--- src/rtl/and_result_packer.sv ---
// Packs serially sampled DUV output bits (LSB first) into WIDTH-bit words.
// Words queue in a first-word-fall-through FIFO with valid/ready drain and drop accounting.
module and_result_packer #(
  parameter int WIDTH = 8,
  parameter int DEPTH = 4
) (
  input  logic                         clk,
  input  logic                         rst,
  input  logic                         y_in,
  input  logic                         y_valid,
  input  logic                         flush,
  output logic [WIDTH-1:0]             out_data,
  output logic [$clog2(WIDTH+1)-1:0]   out_ones,
  output logic                         out_valid,
  input  logic                         out_ready,
  output logic [$clog2(DEPTH):0]       level,
  output logic                         overflow,
  output logic [7:0]                   drop_cnt
);

  localparam int BW = $clog2(WIDTH);
  localparam int PW = $clog2(DEPTH);
  localparam int CW = $clog2(WIDTH + 1);
  localparam int LW = PW + 1;

  logic [WIDTH-1:0] sh_q, sh_d, word_w;
  logic [BW-1:0]    bcnt_q, bcnt_d;
  logic             push, pop, full, accept, drop;

  logic [WIDTH-1:0] mem_q [DEPTH];
  logic [PW-1:0]    wr_ptr_q, rd_ptr_q;
  logic [LW-1:0]    level_q, level_d;
  logic             ovf_q, ovf_d;
  logic [7:0]       drop_q, drop_d;
  logic [CW-1:0]    ones_w;

  // The pushed word includes a bit sampled in the same cycle; flush and
  // natural completion collapse into the single push signal.
  always_comb begin
    word_w = sh_q;
    if (y_valid) word_w[bcnt_q] = y_in;
    push = (y_valid && (bcnt_q == BW'(WIDTH - 1))) ||
           (flush && ((bcnt_q != '0) || y_valid));
    sh_d   = word_w;
    bcnt_d = bcnt_q;
    if (push) begin
      sh_d   = '0;
      bcnt_d = '0;
    end else if (y_valid) begin
      bcnt_d = bcnt_q + 1'b1;
    end
  end

  always_comb begin
    out_valid = (level_q != '0);
    full      = (level_q == LW'(DEPTH));
    pop       = out_valid && out_ready;
    // A pop on the same edge frees the slot, so a push to a full FIFO survives.
    accept    = push && (!full || pop);
    drop      = push && full && !pop;
    level_d   = level_q;
    if (accept && !pop)      level_d = level_q + 1'b1;
    else if (!accept && pop) level_d = level_q - 1'b1;
    ovf_d  = ovf_q | drop;
    drop_d = (drop && (drop_q != 8'hFF)) ? drop_q + 8'd1 : drop_q;
  end

  always_comb begin
    out_data = out_valid ? mem_q[rd_ptr_q] : '0;
    ones_w   = '0;
    for (int i = 0; i < WIDTH; i++) ones_w = ones_w + CW'(out_data[i]);
  end

  always_ff @(posedge clk) begin
    if (rst) begin
      sh_q     <= '0;
      bcnt_q   <= '0;
      wr_ptr_q <= '0;
      rd_ptr_q <= '0;
      level_q  <= '0;
      ovf_q    <= 1'b0;
      drop_q   <= '0;
    end else begin
      sh_q    <= sh_d;
      bcnt_q  <= bcnt_d;
      level_q <= level_d;
      ovf_q   <= ovf_d;
      drop_q  <= drop_d;
      if (accept) wr_ptr_q <= wr_ptr_q + 1'b1;
      if (pop)    rd_ptr_q <= rd_ptr_q + 1'b1;
    end
  end

  always_ff @(posedge clk) begin
    if (!rst && accept) mem_q[wr_ptr_q] <= word_w;
  end

  assign out_ones = ones_w;
  assign level    = level_q;
  assign overflow = ovf_q;
  assign drop_cnt = drop_q;

endmodule
--- config.mk ---
export PLATFORM = ihp-sg13g2
export DESIGN_NAME = and_result_packer
export DESIGN_NICKNAME = d
export VERILOG_FILES = /design/src/rtl/and_result_packer.sv
export SDC_FILE = /design/constraint.sdc
export NUM_CORES = 1
export LEC_CHECK = 0
export ABC_AREA = 1
export BUFFER_PORTS_ARGS = -buffer_cell sg13g2_buf_2
export CAP_MARGIN = 30
export CORE_ASPECT_RATIO = 1.75
export CORE_UTILIZATION = 59
export DETAILED_ROUTE_END_ITERATION = 8
export HOLD_SLACK_MARGIN = 0.12
export PLACE_DENSITY_LB_ADDON = 0.12
export SLEW_MARGIN = 10
export SYNTH_ARGS = -nofsm -noshare
export SYNTH_HDL_FRONTEND = slang
export SYNTH_SLANG_ARGS = --single-unit
--- constraint.sdc ---
create_clock -name clk -period 1.95 [get_ports clk]
set_input_delay 0.195 -clock clk [delete_from_list [all_inputs] [get_ports clk]]
set_output_delay 0.195 -clock clk [all_outputs]
set_load 0.005 [all_outputs]
==> Word-level counts from Yosys, hierarchy flattened <==
Memories as Yosys holds them, arrays and structs flattened. A register that Yosys moved wholly into a read port is not among the register bits.
Cells that the tools add are included.
{ "word_totals": {"ff_bits": 27, "ramBits": 32, "in_bits": 6, "word_cells": 60, "n_memories": 1} }
{ "memory_table": {"columns": ["name", "depth", "width", "rd", "rd_ports_with_merged_regs", "wr", "line", "rtl"], "rows": [
  ["mem_q", 4, 8, 1, 1, 1, "30", "logic [WIDTH-1:0] mem_q [DEPTH];"]
]} }
{ "classes": {"n_addsub": 13, "order_cmp": 2, "n_eq_ne": 3, "mux": 11, "n_bitwise": 1, "reduce_logical": 22} }
{ "op_table": {"columns": ["cell", "n"], "rows": [
  ["$add A4 B1 Y4", 4],
  ["$mux W8", 2],
  ["$logic_and A1 B1 Y1", 11],
  ["$add A8 B1 Y8 const B", 1],
  ["$bwmux W8", 1],
  ["$ne A8 B8 Y1 const B", 1],
  ["$add A3 B1 Y3 const B", 2],
  ["$eq A3 B3 Y1 const B", 2],
  ["$mux W3", 2],
  ["$reduce_bool A3 Y1", 2],
  ["$add A2 B1 Y2 const B", 2],
  ["$add A3 B1 Y4", 1],
  ["$logic_not A1 Y1", 4],
  ["$lt A3 B4 Y1 const B", 1],
  ["$mux W2", 2],
  ["$add A2 B1 Y3", 1],
  ["$demux W1 S3", 1],
  ["$ge A3 B1 Y1 const B", 1],
  ["$logic_or A1 B1 Y1", 3],
  ["$mux W1", 3],
  ["$sub A3 B1 Y3 const B", 1],
  ["$add A1 B1 Y2", 1],
  ["$reduce_bool A2 Y1", 1],
  ["$reduce_or A2 Y1", 1],
  ["$or A1 B1 Y1", 1]
]} }

==> Logic depth before layout (Yosys ltp) <==
Gate-level depths: netlist of run 1.
{ "logic_depth": {"word_depth": 9, "depth_mapped": 21, "ltp_nobuf": 20} }

==> Worst setup path after synthesis of run 1 <==
No wires, ideal clock.
{ "synth_timing": {"kind": "flip-flop to output port", "from": "reg with a tool-made name", "to": "out out_ones[2]", "t_arrival_ps": 1368, "t_required_ps": 1755, "setup_slack_ps": 387, "path_stages_with_launch": 18, "path_buffers": 1, "cell_sequence": "dfrbpq_1 -> buf_16 -> inv_8 -> nand2_2 -> nand3_1 -> nand2_2 -> nand2_1 -> nand2_2 -> nand2_1 -> nand2_2 -> nand3b_1 -> nand3_1 -> nand3_1 -> a21oi_2 -> xnor2_1 -> nand2_2 -> nand2_2 -> nand2_1"} }
{ "synth_lines": {"columns": ["item", "line", "rtl"], "rows": [
  ["end: declaration", "13", "output logic [$clog2(WIDTH+1)-1:0] out_ones,"]
]} }

==> results of run 1 <==
==> report_power, final <==
group          switching [mW]  internal (mW)
logic                   0.437          0.329
clock network           0.343          0.621
registers              0.0607           1.93
==> kinds of logic (layout without fill, tap and decap cells) <==
family,Yosys count,count (layout),synth area share (%)
flip-flops,61,61,51.04
multiplexers,7,7,2.169
buffers and inverters,61,137,8.243
AND/OR/NAND/NOR,174,174,25.44
other,1,61,0.1240
AO/OA/AOI/OAI,72,72,11.99
XOR/XNOR,4,4,0.9916
==> stage by stage <==
stage	cell area, µm²	instances
6_report	7185	516
5_1_grt	7185	516
4_1_cts	7087	508
3_5_place_dp	6566	478
3_3_place_gp	6566	478
2_1_floorplan	6291	440
==> cell type report <==
class | count | share of cell area [%]
Sequential cell | 61 | 41.64
Multi-Input combinational cell | 257 | 33.31
Timing Repair Buffer | 67 | 9.040
Tie cell | 61 | 6.162
Clock buffer | 17 | 5.455
Inverter | 50 | 4.167
Clock inverter | 3 | 0.2273
==> worst min-delay path: stages <==
cell,delay (ps)
buf_2,50
inv_1,40
nand3_1,60
nor2b_1,70
nor2_1,60
nor2_1,30
==> cells in the final DEF, fill, tap and decap left out, types with 2 or more instances in the layout <==
cell,n
nor2_1,41
a21oi_1,29
a21oi_2,7
xnor2_1,3
mux2_1,7
dfrbpq_1,59
inv_2,2
and2_1,2
o21ai_1,32
nor3_1,19
nand2b_1,3
inv_4,2
nor2b_2,2
nor2_2,3
nor2b_1,11
nand2_2,15
buf_4,2
dfrbpq_2,2
a221oi_1,2
dlygate4sd3_1,2
inv_1,48
nand2_1,49
nand3b_1,2
nor3_2,4
buf_2,31
buf_8,21
nand3_1,20
buf_1,28
tiehi,61
==> layer usage <==
layer / share of wire, % / global-route usage, %
Metal2: 61 / 24.61
Metal3: 33 / 9.739
Metal4: 6.5 / 0.7981
Metal5: 0 / 0
==> state kept, by name, summed over array words and instances (netlist names), named ones only <==
name / flops
mem_q: 32
drop_cnt: 8
sh_q: 8
bcnt_q: 3
level: 3
rd_ptr_q: 2
wr_ptr_q: 2
overflow: 1
==> path summary, 6_finish.rpt <==
path / slack (ps) / depth (start not counted) / startpoint / end
setup / recovery: -160 / 15 / flop / out_ones[2]
hold / removal: 220 / 6 / out_ready / overflow
setup reg to reg: 280 / 10 / bcnt_q[0] / mem_q[1][1]
hold reg to reg: 300 / 2 / drop_cnt[7] / drop_cnt[7]
==> timing repair <==
action	4_1_cts	5_1_grt
hold buffers	1	1
pin swaps	11	10
hold endpoints to repair	1	1
endpoints found under the setup margin	4	25
gates resized for setup	7	3
setup buffers	9	7
==> results list, run 1 <==
- Ratio of total power to cell area: just over 500 mW/mm²
- Result of the run: complete, but fails checks
- The number of hold violations in the final report came to 0.
- CTS H-tree depth: 4
- The final reports fail on fanout limit, setup timing.
- Average footprint of a synthesized cell: 15.41 µm²
- The detail route stage leaves a number of antenna-violating nets equal to 0.
* Routability congestion estimate from global placement: 0.4704
- OpenSTA, run right after detailed placement, puts the worst setup slack at 56.43 ps.
- The first global-routing pass estimated 16,570 µm of wire.
- Sequential cell area: 0.002992 mm²
- Pin count of the biggest net entering global routing: 17
- The worst-case IR drop observed on VDD is 3.959 mV.
- Die boundary height: 166.8 µm
* Top cell family by delay on the critical path: simple AND/OR/NAND/NOR gates
* Crit-path max FO: 7
- Area share of the largest cell type after synthesis: 51.04%
* Cell type with the highest aggregate area in the netlist: dfrbpq_1
* CTS clock-pin slew for the worst setup and hold paths: 30 ps
- In the final layout, the multi-input gates occupy about 0.0024 mm².
- Number of primary I/O pins: 31
- Number of antenna repair diodes: 0
- Area of the mapped netlist: 0.005855 mm²
- Counting distinct cell types in the post-synthesis netlist gives 35.
- Top cells by count, synth: 61 x dfrbpq_1, 52 x nand2_1, 45 x inv_1, 41 x nor2_1, 32 x o21ai_1
* Sinks on Clock Net: 61
- Drt wl/cell: 19.72 µm
* Area growth syn-to-layout: 22.71%
- Core area: slightly below 0.01 mm²
- Via count: 2,779
* Clock root buffer master: buf_4
- Antenna violations before repair: 0
- Signal arrival time at the worst endpoint: 1910 ps
- Ranked by total cell area, the synthesized netlist is headed by dfrbpq_1 51%, nand2_1 6.4%, nor2_1 5.1%.
- In the synthesized netlist, the number of instances is 380.
* Worst-case setup margin in the final layout: -155.2 ps
- Summing internal, switching and leakage power gives 3.724 mW.
- The floorplan has 34 rows.
* Tap cells: 0
- Overall die area: 0.01840 mm²
* RSZ-0062 raised after global routing: yes
- Across the run, the number of max-cap violations was 0.
- Final setup violating endpoints: 4
* Number of remaining DRC errors: 0
- Least-Margin Pin Slew: about 350 ps
- STA classifies the critical path startpoint as a flop.
* Final wirelength: approximately 10,000 µm
- Start-to-end type of the worst setup path: reg2out
- Grt total ovfl: 0
- TritonCTS clock tree: done
- Number of buffers added on ports: 30
* Worst Clk Skew: approximately 4.9 ps
- The die is 110.3 µm wide.
- Clock insertion delay at the later pin of the skew report: approximately 330 ps
- The via count of the first global-routing pass was 2,642.
* Crit path time final: 2105 ps
- Finished Core Util: about 75%
- Max incr delay on CP: 240 ps
- In the final layout, the share of cells above drive strength 1 is 18.02%.
- DR iter-0 viols: 179
- Worst hold margin: 224.1 ps
- Vias per Instance: 5.386
* TritonCTS buffer count: 17
- The first detailed-routing pass took 5 iterations.
* Tightest slew margin relative to the limit: ~86%
- Data required time of the critical path: around 1800 ps
- After the last flow step, the layout net total stands at 521.
- Dominant register cell in the synthesized netlist: dfrbpq_1
- For this configuration, the core starts out at a cell density of about 61%.
* Cell with the most instances after synthesis: dfrbpq_1
- HP Class: in2reg
* Kind of capture point of the worst setup path: output port
* Routed Metal4 length: 657 µm
- In the final routing, the length of wire on Metal2 measures between 6000 and 7000 µm.
- Count of pins over their slew limit: 0
* Pins over their fanout limit: 1
- Slowest library cell on the worst path: dfrbpq_2
- Cell breakdown of the critical path: buf_8 > nand2_1 > nand3_1 > a21oi_2 > buf_1 > nand2_1 > nand3_1 > nand3_1 > a21oi_1 > a21oi_2 > xnor2_1 > nand2_2 > nand2_2 > nand2_1 > buf_2
- Across every metal layer, demand over resource in global routing totals 8.286%.
- Half-perimeter wire length after detailed placement: 8008 µm
- Maximum clock frequency: 475.0 MHz
- Synthesis inferred 61 register bits.
* LEAKAGE: 189.5 nW
- Number of warnings issued by yosys: 1
* Number of inserted filler cells in the final layout: roughly 470
- Final setup TNS: -476.2 ps
- The critical path contains buffers and inverters numbering 3 combined.
* Deepest clock path buffer count: 2
- Portion of the clock cycle consumed by the worst path in the final layout: 108.0%
- Wire segments on Metal3 add up to 3317 µm in the final route.
- The share of the Yosys chip area taken by registers is 51.04%.
Power figures use the tool's default switching activity.
==> inputs of run 2 (changes only) <==
--- a/config.mk
+++ b/config.mk
@@ -5,13 +5,14 @@
 export SDC_FILE = /design/constraint.sdc
 export NUM_CORES = 1
 export LEC_CHECK = 0
-export ABC_AREA = 1
+export ABC_AREA = 0
 export BUFFER_PORTS_ARGS = -buffer_cell sg13g2_buf_2
 export CAP_MARGIN = 30
 export CORE_ASPECT_RATIO = 1.75
 export CORE_UTILIZATION = 59
 export DETAILED_ROUTE_END_ITERATION = 8
 export HOLD_SLACK_MARGIN = 0.12
+export MAX_ROUTING_LAYER = Metal4
 export PLACE_DENSITY_LB_ADDON = 0.12
 export SLEW_MARGIN = 10
 export SYNTH_ARGS = -nofsm -noshare
==> run 2 against run 1 <==
Against the previous run:
- the run still ends with fanout limit, setup timing unresolved
- critical path depth decreased by 7
- clock-buffer cell count did not move
- synthesized cell count decreased by 26%
- non-clock buffer count fell by 13
- clock skew barely moved
- worst setup slack gained 47 ps
- combinational power fell by 76%
- critical endpoint unchanged
==> results list, run 2 <==
* Cell with the most instances after synthesis: dfrbpq_1
- After filler insertion, the fill cell instance count of the layout stands at 443.
* Portion of the post-synthesis area used by sequential elements: about half
* DR iter-0 viols: 84
- Top cell family by delay on the critical path: multiplexers
* Maximum clock frequency: 485.8 MHz
* Commonest cells after routing, fill and taps aside: 61 x tiehi, 59 x dfrbpq_1, 41 x mux2_1, 31 x buf_2, 26 x nor2_1
- Routed Antenna Nets: 0
- After layout, the worst path uses 105.6% of the clock period.
* Pins over their fanout limit: 1
- LEAKAGE: 200.7 nW
- In the synthesized netlist the dominant register cell turns out to be dfrbpq_1.
- For the pin with the worst max-slew slack, the measured transition is roughly 660 ps.
- The via count of the first global-routing pass came to 2,255.
* Cell type with the highest aggregate area in the netlist: dfrbpq_1
- Metal3 routed WL: 3114 µm
- Final wirelength: around 9000 µm
- In the routed design, unresolved DRC markers number 0.
* Count of pins over their slew limit: 0
- TritonCTS clock tree: done
- During I/O placement, the number of pins put on the boundary was 31.
- The design draws about 2.9 mW.
- At the worst endpoint, the arrival time is 1860 ps.
- Buffers plus inverters on the worst setup path: 1
- Area of the mapped netlist: between 0.005 and 0.006 mm²
- On the worst path, the slowest cell contributes a delay of between 200 and 300 ps.
- Summed over all layers, the global routing overflow is 0.
* Initial Utilization: 60.53%
- No sink is reached through more buffers than the 2 on the longest clock path.
- RSZ-0062 raised after global routing: yes
- Summing over every cut layer, the via total after detailed routing is 2,196.
- Num rows: 34
- Sinks on Clock Net: 61
- The detailed router put a total of 5615 µm of wire on Metal2.
- The H-tree was split into 4 levels.
- CTS clock-pin slew for the worst setup and hold paths: 30 ps
* Average footprint of a synthesized cell: 20.67 µm²
* HP Class: in2reg
- Compared with the post-synthesis result, the final layout area differs by 19.97%.
- Die width: 109.9 µm
- Vias per Instance: roughly 5.4
- OpenSTA, run right after detailed placement, puts the worst setup slack at 127.1 ps.
- Buffers placed on the I/O ports in this run total 30.
- Max FFs per register: 32
* Tot GR Track Use: between 10% and 20%
- VDD sags by at most 3.418 mV.
* Max layer used: Metal4
- Tightest slew margin relative to the limit: between 70% and 80%
* TritonCTS buffer count: 17
- Slowest library cell on the worst path: mux4_1
* Top register by number of flip-flops: mem_q
- Start-to-end type of the worst setup path: reg2out
- On the final layout, the worst clock skew is around 4.6 ps.
- For this run, the number of Yosys warnings is 1.
* Tap cells: 0
- The die is 166.0 µm tall.
- Unique masters post-synth: 37
* Final number of hold-violating endpoints: 0
- Drt wl/cell: 22.31 µm
* Final instance count without filler cells: 403
- Register bit total from synthesis: a little over 60
* Worst Setup Start Kind: flop
- Number of antenna repair diodes: 0
- DP Cell Count: roughly 370
- The die covers 0.01824 mm².
- Largest cells by area after synthesis: dfrbpq_1 52%, mux2_1 13%, mux4_1 5.3%
- The library cell used most frequently in the layout, excluding fill and tap cells, is tiehi.
* Cell breakdown of the critical path: mux4_1 > xnor2_1 > xnor2_1 > mux2_2 > nor4_2 > nor2b_2 > nor4_2 > buf_2
* Final setup violating endpoints: 3
- After synthesis, the largest area contributor takes up 51.63% of total cell area.
* Kind of capture point of the worst setup path: output port
* Top cells by count, synth: 61 x dfrbpq_1, 41 x mux2_1, 26 x nor2_1, 15 x nand2_1, 15 x nor2b_1
- Routed Metal4 length: 258 µm
- Max-cap violations in this run came to 0.
- Core area: 0.009562 mm²
- Number of instances in the synthesized netlist: between 200 and 300
* Pin count of the biggest net entering global routing: 17
- Along the worst path, the maximum fanout reaches 6.
* Layout cell share with drive strength beyond 1: 15.88%
* Crit path time final: 2058 ps
* Violations in the final reports: fanout limit, setup timing
- The tree is rooted in a buf_4.
* Clock insertion delay at the later pin of the skew report: between 300 and 400 ps
* Worst-case setup margin in the final layout: -108.4 ps
- The first detailed-routing pass took 4 iterations.
- Ratio of total power to cell area: 417.6 mW/mm²
* Result of the run: complete, but fails checks
- Layout net count: 408
- The first global-routing pass estimated 14,540 µm of wire.
* Data required time of the critical path: about 1800 ps
- Worst hold margin: 130.8 ps
* Antenna violations before repair: 0
- Routability-driven placement finished with a final weighted congestion of 0.5807.
- Once detailed placement completed, the half-perimeter wirelength came to 6973 µm.
[run 2: cell types whose count changed after synthesis, moves of 6 or more]
cell / before / now
nand2_2: 12 / 1
a21oi_1: 30 / 9
xor2_1: 1 / 10
xnor2_1: 3 / 12
nand2_1: 52 / 15
nand3_1: 20 / 9
nor3_1: 19 / 6
a21oi_2: 6 / 0
nor2_1: 41 / 26
inv_1: 45 / 12
o21ai_1: 32 / 6
nand4_1: 1 / 7
mux2_1: 7 / 41
mux4_1: 0 / 8
[run 2: through the flow]
step | utilization (%) | setup TNS, ps | instance area (µm²)
final | 72.62 | -242.7 | 6944
after global routing | 72.62 | -533.2 | 6944
after CTS | 72.22 | -178.7 | 6906
after detailed placement | 67.00 | 0 | 6407
after global placement | 67.00 | 0 | 6407
after floorplan | - | 0 | 6223
[run 2: final timing paths]
| kind | startpoint | endpoint | cells past startpoint | slack [ps] |
|---|---|---|---|---|
| max | flop | out_ones[2] | 8 | -110 |
| min | rst | level[2] | 3 | 130 |
| max reg2reg | bcnt_q[1] | mem_q[2][0] | 6 | 300 |
| min reg2reg | overflow | overflow | 2 | 310 |
[run 2: area by class of cell]
cell class	count	area [µm²]	share of cell area, %
multi-input combinational	194	2556	36.82
tie	61	442.7	6.376
timing repair buffer	54	471.7	6.794
clock buffer	17	391.9	5.644
clock inverter	3	16.33	0.2352
sequential	61	2992	43.09
inverter	13	72.58	1.045
[run 2: cells by family (layout without fill, tap and decap cells)]
kind of cell	count (synthesis)	count (layout)	synth area share, %
multiplexers	50	50	18.46
AO/OA/AOI/OAI	18	18	3.072
AND/OR/NAND/NOR	104	104	16.90
XOR/XNOR	22	22	5.517
buffers and inverters	24	87	4.295
flip-flops	61	61	51.63
other	1	61	0.1254
[run 2: what timing repair did]
item                                   4_1_cts  5_1_grt
hold buffers                                 1        0
pin swaps                                    5        8
setup endpoints to repair                    4        4
setup buffers                                6        6
resized for setup                            4        1
endpoints found under the hold margin        2        0
[run 2: power by group]
| part | switching, mW | internal, mW |
|---|---|---|
| registers | 0.0172 | 1.73 |
| logic | 0.0931 | 0.0878 |
| clock network | 0.346 | 0.621 |
[run 2: worst reg2reg max path: stages, from the launching register on]
cell and delay [ps]:
dfrbpq_1 230, nand3_1 130, nor2b_1 110, or2_1 120
nor2b_2 110, nand4_1 580, mux2_1 250
[run 2: layer usage]
layer / vias to the layer above / track usage [%]
Metal5: - / -
Metal4: 0 / 0.2341
Metal3: 38 / 8.574
Metal2: 940 / 22.05
Metal1: 1218 / -
